## src/rtl/mem_stage_sram.sv

```systemverilog
// Memory stage driving a multi-cycle external SRAM, holding the MEM/WB register
// and freezing the upstream pipeline while an access is in flight.
//
// state  | meaning
// IDLE   | no access; a request freezes upstream and starts ACCESS
// ACCESS | strobes active, counting WAIT_STATES cycles
// DONE   | result presented to MEM/WB; requests still visible are ignored
module mem_stage_sram #(
  parameter int DATA_W      = 32,
  parameter int ADDR_W      = 18,
  parameter int WAIT_STATES = 4,
  parameter int BASE_ADDR   = 1024
) (
  input  logic              clk,
  input  logic              rst,
  input  logic              wb_en_in,
  input  logic              mem_r_en,
  input  logic              mem_w_en,
  input  logic [31:0]       alu_result_in,
  input  logic [DATA_W-1:0] st_val_in,
  input  logic [3:0]        dest_in,
  output logic              freeze,
  output logic              wb_en,
  output logic              mem_r_en_out,
  output logic [31:0]       alu_result,
  output logic [DATA_W-1:0] mem_read_value,
  output logic [3:0]        dest,
  output logic [ADDR_W-1:0] sram_addr,
  output logic [DATA_W-1:0] sram_wdata,
  input  logic [DATA_W-1:0] sram_rdata,
  output logic              sram_we_n,
  output logic              sram_oe_n
);

  localparam int CNT_W = (WAIT_STATES > 1) ? $clog2(WAIT_STATES) : 1;
  localparam logic [CNT_W-1:0] CNT_LAST = CNT_W'(WAIT_STATES - 1);
  localparam logic [31:0] BASE = 32'(BASE_ADDR);

  typedef enum logic [1:0] {
    IDLE   = 2'd0,
    ACCESS = 2'd1,
    DONE   = 2'd2
  } state_t;

  state_t            state_q, state_d;
  logic [CNT_W-1:0]  cnt_q;
  logic [DATA_W-1:0] hold_q;
  logic              req;

  assign req       = mem_r_en | mem_w_en;
  assign sram_addr = ADDR_W'((alu_result_in - BASE) >> 2);

  always_comb begin
    state_d    = state_q;
    freeze     = 1'b0;
    sram_we_n  = 1'b1;
    sram_oe_n  = 1'b1;
    sram_wdata = '0;
    case (state_q)
      IDLE: begin
        // Freeze is held off during reset so a stale request cannot stall the pipe
        if (req && rst) begin
          freeze  = 1'b1;
          state_d = ACCESS;
        end
      end
      ACCESS: begin
        freeze     = 1'b1;
        sram_wdata = st_val_in;
        sram_oe_n  = ~mem_r_en;
        sram_we_n  = ~(mem_w_en & ~mem_r_en);
        if (cnt_q == CNT_LAST) state_d = DONE;
      end
      DONE:    state_d = IDLE;
      default: state_d = IDLE;
    endcase
  end

  always_ff @(posedge clk or negedge rst) begin
    if (!rst) begin
      state_q <= IDLE;
      cnt_q   <= '0;
      hold_q  <= '0;
    end else begin
      state_q <= state_d;
      if (state_q == ACCESS) begin
        cnt_q <= cnt_q + CNT_W'(1);
        if (cnt_q == CNT_LAST) hold_q <= sram_rdata;
      end else begin
        cnt_q <= '0;
      end
    end
  end

  // MEM/WB register; a frozen cycle inserts a bubble so nothing writes back twice
  always_ff @(posedge clk or negedge rst) begin
    if (!rst) begin
      wb_en          <= 1'b0;
      mem_r_en_out   <= 1'b0;
      alu_result     <= '0;
      mem_read_value <= '0;
      dest           <= '0;
    end else if (!freeze) begin
      wb_en          <= wb_en_in;
      mem_r_en_out   <= mem_r_en;
      alu_result     <= alu_result_in;
      dest           <= dest_in;
      mem_read_value <= (state_q == DONE) ? hold_q : sram_rdata;
    end else begin
      wb_en        <= 1'b0;
      mem_r_en_out <= 1'b0;
    end
  end

endmodule

```

## config.mk

```make
export PLATFORM = asap7
export DESIGN_NAME = mem_stage_sram
export DESIGN_NICKNAME = d
export VERILOG_FILES = /design/src/rtl/mem_stage_sram.sv
export SDC_FILE = /design/constraint.sdc
export NUM_CORES = 1
export LEC_CHECK = 0
export BUFFER_PORTS_ARGS = -buffer_cell BUFx2_ASAP7_75t_R
export CAP_MARGIN = 30
export CELL_PAD_IN_SITES_DETAIL_PLACEMENT = 0
export CELL_PAD_IN_SITES_GLOBAL_PLACEMENT = 2
export CORE_MARGIN = 1.5
export CORE_UTILIZATION = 34
export CORNER = TC
export DETAILED_ROUTE_END_ITERATION = 6
export GPL_ROUTABILITY_DRIVEN = 0
export GPL_TIMING_DRIVEN = 0
export PLACE_DENSITY = 0.85
export SYNTH_ARGS = -nofsm -noshare
export SYNTH_HDL_FRONTEND = slang
export SYNTH_SLANG_ARGS = --single-unit
```

## constraint.sdc

```tcl
# times in ps, capacitances in fF
create_clock -name clk -period 260 [get_ports clk]
set_clock_uncertainty 15 [all_clocks]
set_input_delay 39 -clock clk [delete_from_list [all_inputs] [get_ports clk]]
set_output_delay 39 -clock clk [all_outputs]
set_load 10 [all_outputs]
```

==> metrics, run 1 <==
run status finished with violations; violated checks setup timing; die height 19.3 um; routed wire length 2760 um; Clock Path Buffers 2; final worst setup slack -66.3 ps; Slew headroom 0.374; fin crit share 1.25; Crit. End Element output pin; final-stage net count 1223; PD cells 27800 nW/um^2; hold slack 2.44 ps; M2 usage 0.183; GRT M4 Usage 0.0375; most common cell after layout, fill and taps aside BUFx2; number of synthesized register bits 106; critical path startpoint category register; sequential-to-total area share from yosys stat 0.443; vias in the first global route 7387; Max Cap Violations 0; fill count 1295; grt total ovfl 0; Tot GR Track Use 0.0847; synthesized area 90.8 sq um; Setup WS pre-CTS -118 ps; Diodes inserted 0; largest net degree at the start of global routing 43; clk sink count 106; Critical Path AT 272 ps; fin crit period 326 ps; P_leak 120 nW; top cells by area, synth DFFASRHQNx1 (44%), AO211x2 (8.0%), OA31x2 (7.5%), AO21x1 (6.6%), AND3x1 (6.3%); Layout area overhead 60.1%; synthesized area per cell 0.148 sq um; max-slew violations 0; Yosys cell types 29; Worst Path Required 206 ps; VDD IR max 11.1 mV; Top Ports 228; Design Power 4.05 mW; top cell type's share of synthesized area 0.443; first drt pass iteration count 4; most frequent cells in the layout BUFx2 (346), DFFASRHQNx1 (106), TIEHIx1 (106); Die W 19.3 um; total core area 264 sq um; worst-margin pin slew 200 ps; Worst-Skew Late Latency 67 ps; WL/cell 2.22 um; post-detail-place hpwl 1940 um; # DRC 0; CP max FO 6; fraction of layout instances using a drive strength above 1 0.586; CTS tree built; count of final setup violators 89; First DRT Iteration DRCs 120; worst hold path type input pin to register; YS warnings 1; crit path kind register to output pin; Initial Util 0.344; Die Area 374 sq um; RSZ-0062 raised after global routing true; clock root buffer BUFx4; Core Rows 60; global-route M3 utilization 0.165; H-tree levels 3; Final Hold Fails 0; area leader, netlist DFFASRHQNx1; CTS buffer count 9; Synth Instances 615; Worst-path clk slew 33 ps; post-layout util 0.550; gr busiest metal M2; DRT antenna net count 0; routed vias/inst 6.49; Achievable Freq 3060 MHz; I/O Buffers 227; vias 8065; first-pass GRT wire length 3990 um
## worst paths after layout
path                                         from                          to  slack, ps  cells past startpoint
max                        state_q[1]$_DFFE_PN0P_                   sram_we_n        -66                      6
max reg2reg                state_q[1]$_DFFE_PN0P_       hold_q[2]$_DFFE_PN0P_        -20                      9
min in group asynchronous                     rst      hold_q[14]$_DFFE_PN0P_         17                      3
min reg2reg                hold_q[30]$_DFFE_PN0P_      hold_q[30]$_DFFE_PN0P_         53                      2
max in group asynchronous                     rst  alu_result[24]$_DFFE_PN0N_        126                      4
min                                 sram_rdata[9]       hold_q[9]$_DFFE_PN0P_          2                      4
## repair_timing
item                                   in CTS  in global routing
setup endpoints to repair                  79                118
setup buffers                              16                 11
pin swaps                                   9                 16
resized for setup                         256                 55
gates cloned                                2                  6
hold buffers                              113                 15
endpoints found under the hold margin     133                 15
## worst max-delay path, cell delays in order, from the launching register on
cell and delay, ps:
DFFASRHQNx1 65, BUFx6f 25, INVx5 8, BUFx6f 17
BUFx12f 16, OR4x2 45, BUFx6f 24
## flip-flops by register name, summed over array words and instances (netlist names)
register,cells
state_q,2
mem_r_en_out,1
cnt_q,2
hold_q,32
dest,4
wb_en,1
alu_result,32
mem_read_value,32
## synth_stat cells
cell type    count
OR2x2            2
AO21x2           1
AND4x1          31
OR3x1            5
AO21x1          68
BUFx2           60
AND2x2           2
AO31x2           1
OA21x2          34
AO211x2         31
NOR2x1           1
TIEHIx1          1
OA211x2         37
AND3x1          65
NAND2x1          2
XNOR2x1          2
OAI21x1          3
OR5x1            2
OA31x2          31
BUFx6f           1
DFFASRHQNx1    106
XNOR2x2          5
XOR2x2           1
INVx3            1
INVx2            2
BUFx3            9
OR4x1            3
INVx1          106
BUFx4f           2
## layer usage
layer / wire, um / vias to the layer above
M1: - / 3013
M4: 313 / 125
M2: 999 / 4404
M6: 0 / 0
M5: 151 / 0
M7: 0 / -
M3: 1300 / 523
## cells by family (layout without fill, tap and decap cells)
family,Yosys count,after routing,share of synthesized area
other,1,106,0.000482
XOR/XNOR,8,8,0.0145
AO/OA/AOI/OAI,206,206,0.313
AND/OR/NAND/NOR,113,113,0.115
flip-flops,106,106,0.443
buffers and inverters,181,584,0.114
## stage by stage
step | instances | instance area (sq um) | setup TNS, ps
2_1_floorplan | 720 | 97.4 | -101
3_5_place_dp | 1069 | 118 | -6814
4_1_cts | 1214 | 140 | -2290
6_report | 1243 | 145 | -2650
5_1_grt | 1243 | 145 | -3321
3_3_place_gp | 1067 | 117 | -20312
## final cells by class
type,count,area (sq um),share of cell area
Clock inverter,6,0.510,0.00351
Inverter,109,4.99,0.0343
Tap cell,120,3.50,0.0241
Sequential cell,106,40.2,0.276
Multi-Input combinational cell,327,43.9,0.302
Buffer,68,8.16,0.0562
Tie cell,106,4.64,0.0319
Timing Repair Buffer,391,38.4,0.264
Clock buffer,10,0.991,0.00682
## power by group
| part | leakage (nW) | total (mW) | switching [mW] | internal [mW] |
|---|---|---|---|---|
| Combinational | 100 | 2.92 | 1.64 | 1.28 |
| Clock | 1.73 | 0.248 | 0.170 | 0.0780 |
| Sequential | 18.4 | 0.874 | 0.0687 | 0.805 |
(Power assumes the default switching activity.)
==> run 2, diff against run 1 <==
--- a/config.mk
+++ b/config.mk
@@ -10,7 +10,7 @@
 export CELL_PAD_IN_SITES_DETAIL_PLACEMENT = 0
 export CELL_PAD_IN_SITES_GLOBAL_PLACEMENT = 2
-export CORE_MARGIN = 1.5
 export CORE_UTILIZATION = 34
 export CORNER = TC
+export CTS_BUF_LIST = BUFx8_ASAP7_75t_R BUFx16f_ASAP7_75t_R
 export DETAILED_ROUTE_END_ITERATION = 6
 export GPL_ROUTABILITY_DRIVEN = 0
==> constraint.sdc (replaced) <==
# times in ps, capacitances in fF
create_clock -name clk -period 260 [get_ports clk]
set_clock_uncertainty 15 [all_clocks]
set_input_delay 26 -clock clk [delete_from_list [all_inputs] [get_ports clk]]
set_output_delay 26 -clock clk [all_outputs]
set_load 10 [all_outputs]
==> run 2 against run 1 <==
Compared with the run above:
- the run still ends with setup timing unresolved
- flip-flop and latch count did not move
- combinational power shrank 1%
- sequential power is essentially flat
==> metrics, run 2 (same netlist as run 1, synthesis figures left out) <==
routed vias/inst 6.30; Diodes inserted 0; Layout area overhead 57.4%; Flop pwr share 0.214; worst r2r path cells 7; Hold Path Stages 4; Top Ports 228; clock root buffer BUFx8; max-slew violations 0; DRT antenna net count 0; hold slack 4.34 ps; crit path kind register to output pin; Worst Path Required 219 ps; CTS buffer count 9; grt total ovfl 0; Hold Path End hold_q[23]$_DFFE_PN0P_; worst hold path type input pin to register; Internal 2.21 mW; CP max FO 7; First DRT Iteration DRCs 160; largest net degree at the start of global routing 44; run status finished with violations; first drt pass iteration count 3; critical path startpoint category register; die height 18.3 um; total core area 264 sq um; I/O Buffers 227; routed wire length 2590 um; Cells after DPL 1069; GRT M4 Usage 0.0422; worst-margin pin slew 192 ps; Regs by FF count alu_result x32, hold_q x32, mem_read_value x32; Worst-Skew Late Latency 56 ps; final worst setup slack -33.8 ps; fin crit share 1.13; fin crit period 294 ps; fraction of layout instances using a drive strength above 1 0.575; Core Rows 60; final-stage net count 1207; clk sink count 106; CP cell instances BUFx6f -> INVx6 -> BUFx12f -> BUFx12f -> AND3x4 -> BUFx12f; clock share of power 0.081; gr busiest metal M2; R2R Setup Slk -1 ps; P_leak 115 nW; WL/cell 2.11 um; most common cell after layout, fill and taps aside BUFx2; PD cells 28600 nW/um^2; vias 7724; Final Hold Fails 0; post-detail-place hpwl 1820 um; Die W 18.3 um; most frequent cells in the layout BUFx2 (341), INVx1 (106), DFFASRHQNx1 (106), TIEHIx1 (106), AO21x1 (68); first-pass GRT wire length 3780 um; Tot GR Track Use 0.0877; Critical Path AT 253 ps; # DRC 0; Initial Util 0.344; global-route M3 utilization 0.171; Crit. End Element output pin; CP max stage cell DFFASRHQNx1; Layout Cells excl Fill 1227; CTS tree built; Max Cap Violations 0; R2R Path Start state_q[1]$_DFFE_PN0P_; switching share of total power 0.458; Comb pwr share 0.705; reg2reg end mem_read_value[3]$_DFFE_PN0N_; violated checks setup timing; Slew headroom 0.402; VDD IR max 10.7 mV; Clock Path Buffers 2; most used cell, CP BUFx12f; Psw 1.87 mW; Achievable Freq 3400 MHz; H-tree levels 3; setup TNS -1082 ps; M2 usage 0.188; Hold Crit Start sram_rdata[23]; Die Area 336 sq um; RSZ-0062 raised after global routing true; largest stage delay on the critical path 62 ps; Worst-path clk slew 21 ps; count of final setup violators 36; vias in the first global route 7211
[run 2: cell types whose count changed in the layout (fill, tap and decap cells not counted), sizes merged]
cell and delta:
BUF -15, INV -1
[run 2: worst max path at each step]
stage | endpoint | start
final | sram_wdata[28] | state_q[0]$_DFFE_PN0P_
after global routing | sram_we_n | state_q[1]$_DFFE_PN0P_
after CTS | sram_we_n | state_q[1]$_DFFE_PN0P_
after detailed placement | freeze | rst
after global placement | freeze | rst
after floorplan | sram_we_n | state_q[1]$_DFFE_PN0P_
[run 2: critical path, delay by kind of cell, from the launching register on]
family	cells	cell delay, ps
AND/OR/NAND/NOR	1	28
flip-flops	1	62
buffers and inverters	5	99
[run 2: power by group through the flow]
stage	logic, mW	registers (mW)	clock network, mW
finish	2.88	0.875	0.329
global route	2.97	0.885	0.351
CTS	2.64	0.877	0.335
detailed placement	2.35	0.890	0
global placement	2.34	0.889	0
floorplan	1.91	0.883	0
[run 2: metal layers]
layer | wire (um) | up-vias
M1 | - | 2981
M2 | 956 | 4181
M3 | 1240 | 428
M4 | 270 | 134
M5 | 122 | 0
M6 | 0 | 0
M7 | 0 | -
[run 2: per-stage QoR]
stage	power, mW	worst slack [ps]	util	instance area, sq um
after floorplan	2.80	3.44	-	95.8
after global placement	3.23	-283	0.438	116
after detailed placement	3.24	-89.6	0.442	117
after CTS	3.85	-36.5	0.510	135
after global routing	4.20	-41.8	0.541	143
final	4.08	-33.8	0.541	143
[run 2: cell type report]
class / count / area (sq um)
timing repair buffer: 373 / 35.2
clock inverter: 5 / 0.452
tap: 120 / 3.50
buffer: 70 / 8.34
sequential: 106 / 40.2
fill: 1414 / 121
tie: 106 / 4.64
multi-input combinational: 327 / 43.7
inverter: 109 / 4.93
clock buffer: 11 / 1.92
[run 2: timing repair]
action | in CTS | in global routing
gates cloned | 1 | 6
hold endpoints to repair | 126 | 0
hold buffers | 111 | 0
setup buffers | 12 | 15
resized for setup | 190 | 77
pin swaps | 4 | 30
setup endpoints to repair | 69 | 80
==> run 3, diff against run 2 <==
- CORE_MARGIN: not set -> 1.5
- PLACE_DENSITY: 0.85 -> not set
- PLACE_DENSITY_LB_ADDON: not set -> 0.1
==> run 3 against run 2 <==
Compared with the run above:
- power is 0.37% higher
- worst hold slack lost 1.1 ps
- fmax fell by 1.1%
- highest routed layer unchanged
- first-iteration DRC count down 48%
- clock power barely moved
- critical path depth down 1
- non-clock buffer count rose by 6
- the run still ends with setup timing unresolved
- wire length rose by 4.5%
- utilization up 0.31 points
- register-to-register slack got worse by 2 ps
- critical path type unchanged
- clock-buffer cell count is 1 lower
==> metrics, run 3 (same netlist as run 1, synthesis figures left out) <==
run status finished with violations; violated checks setup timing; Register Area 40.2 sq um; CP max FO 19; CP max stage cell DFFASRHQNx1; # DRC 0; P_leak 116 nW; final-stage net count 1213; hold slack 3.27 ps; Layout area overhead 58.3%; Cells after DPL 1069; CP cell instances BUFx6f -> BUFx3 -> BUFx12f -> OR4x1 -> BUFx6f; most frequent cells in the layout BUFx2 (343), INVx1 (106), DFFASRHQNx1 (106), TIEHIx1 (106), AO21x1 (68); First DRT Iteration DRCs 84; Core Rows 60; clock root buffer BUFx8; crit path kind register to output pin; max-slew violations 0; fraction of layout instances using a drive strength above 1 0.577; Final Hold Fails 0; area of the multi-input gates 43.6 sq um; die height 19.3 um; CTS tree built; critical path startpoint category register; fin crit period 297 ps; Diodes inserted 0; routed wire length 2710 um; routed wl M3 1270 um; fin crit share 1.14; Initial Util 0.344; fill count 1472; DRT antenna net count 0; vias in the first global route 7562; I/O Buffers 227; first-pass GRT wire length 4050 um; final worst setup slack -37.0 ps; Setup WS pre-CTS -105 ps; routed vias/inst 6.31; Clock Path Buffers 2; count of final setup violators 53; routed wire length on M4 246 um; largest stage delay on the critical path 62 ps; largest delay contributor family on the critical path buffers and inverters; Die Area 374 sq um; most used cell, CP BUFx6f; Crit. End Element output pin; Worst Path Required 219 ps; worst-margin pin slew 166 ps; Layout Cells excl Fill 1233; Top Ports 228; total core area 264 sq um; vias 7782; largest net degree at the start of global routing 40; grt total ovfl 0; clk sink count 106; Worst-Skew Late Latency 56 ps; WL/cell 2.20 um; worst hold path type input pin to register; H-tree levels 3; post-detail-place hpwl 1930 um; Max Cap Violations 0; most common cell after layout, fill and taps aside BUFx2; first drt pass iteration count 3; PD cells 28500 nW/um^2; CTS buffer count 9; VDD IR max 10.3 mV; Achievable Freq 3370 MHz; Critical Path AT 256 ps; Worst-path clk slew 22 ps; RSZ-0062 raised after global routing true; WP buf/inv 4; Routed M2 length 1030 um; Tot GR Track Use 0.0858; setup TNS -1177 ps; post-layout util 0.544; Slew headroom 0.482; Regs by FF count alu_result x32, hold_q x32, mem_read_value x32; Die W 19.3 um
[run 3: worst paths after layout]
check | startpoint | endpoint | slack [ps] | cells past startpoint
worst max-delay path | state_q[0]$_DFFE_PN0P_ | sram_we_n | -37 | 5
worst min-delay path | sram_rdata[9] | hold_q[9]$_DFFE_PN0P_ | 3 | 4
worst max register to register | state_q[1]$_DFFE_PN0P_ | mem_read_value[7]$_DFFE_PN0N_ | -3 | 7
worst min register to register | hold_q[7]$_DFFE_PN0P_ | hold_q[7]$_DFFE_PN0P_ | 54 | 2
max in group asynchronous | rst | mem_read_value[27]$_DFFE_PN0N_ | 145 | 7
min in group asynchronous | rst | hold_q[21]$_DFFE_PN0P_ | 8 | 4
[run 3: power by group]
part / switching (mW) / total, mW / internal (mW) / leakage [nW]
logic: 1.63 / 2.89 / 1.26 / 94.3
registers: 0.0684 / 0.876 / 0.808 / 18.4
clock network: 0.181 / 0.326 / 0.144 / 3.08
[run 3: routing by layer]
layer	part of all wire	vias to the layer above	global-route usage
M1	-	2992	-
M2	0.38	4225	0.182
M3	0.47	414	0.169
M4	0.091	151	0.0393
M5	0.059	0	0.0305
M6	0	0	0
M7	0	-	0
[run 3: metrics by stage]
step,power [mW],instance area [sq um]
CTS,3.91,137
floorplan,2.80,95.8
detailed placement,3.25,117
finish,4.10,144
global placement,3.25,116
global route,4.23,144
[run 3: layout make-up]
cell class / count / area share
buffer: 71 / 0.0585
multi-input combinational: 327 / 0.303
inverter: 109 / 0.0345
timing repair buffer: 378 / 0.248
clock buffer: 10 / 0.0122
clock inverter: 6 / 0.00690
sequential: 106 / 0.280
tap: 120 / 0.0244
tie: 106 / 0.0323
[run 3: worst reg2reg max path: stages (launching register included)]
cell         delay [ps]
DFFASRHQNx1          62
BUFx6f               27
INVx5                11
BUFx6f               17
BUFx3                31
BUFx6f               31
AND3x1               28
OA31x2               27
[run 3: timing repair]
| action | 4_1_cts | 5_1_grt |
|---|---|---|
| setup buffers | 17 | 10 |
| pin swaps | 5 | 7 |
| hold endpoints to repair | 144 | 0 |
| hold buffers | 116 | 0 |
| endpoints found under the setup margin | 96 | 97 |
| gates cloned | 6 | 1 |
| resized for setup | 211 | 66 |
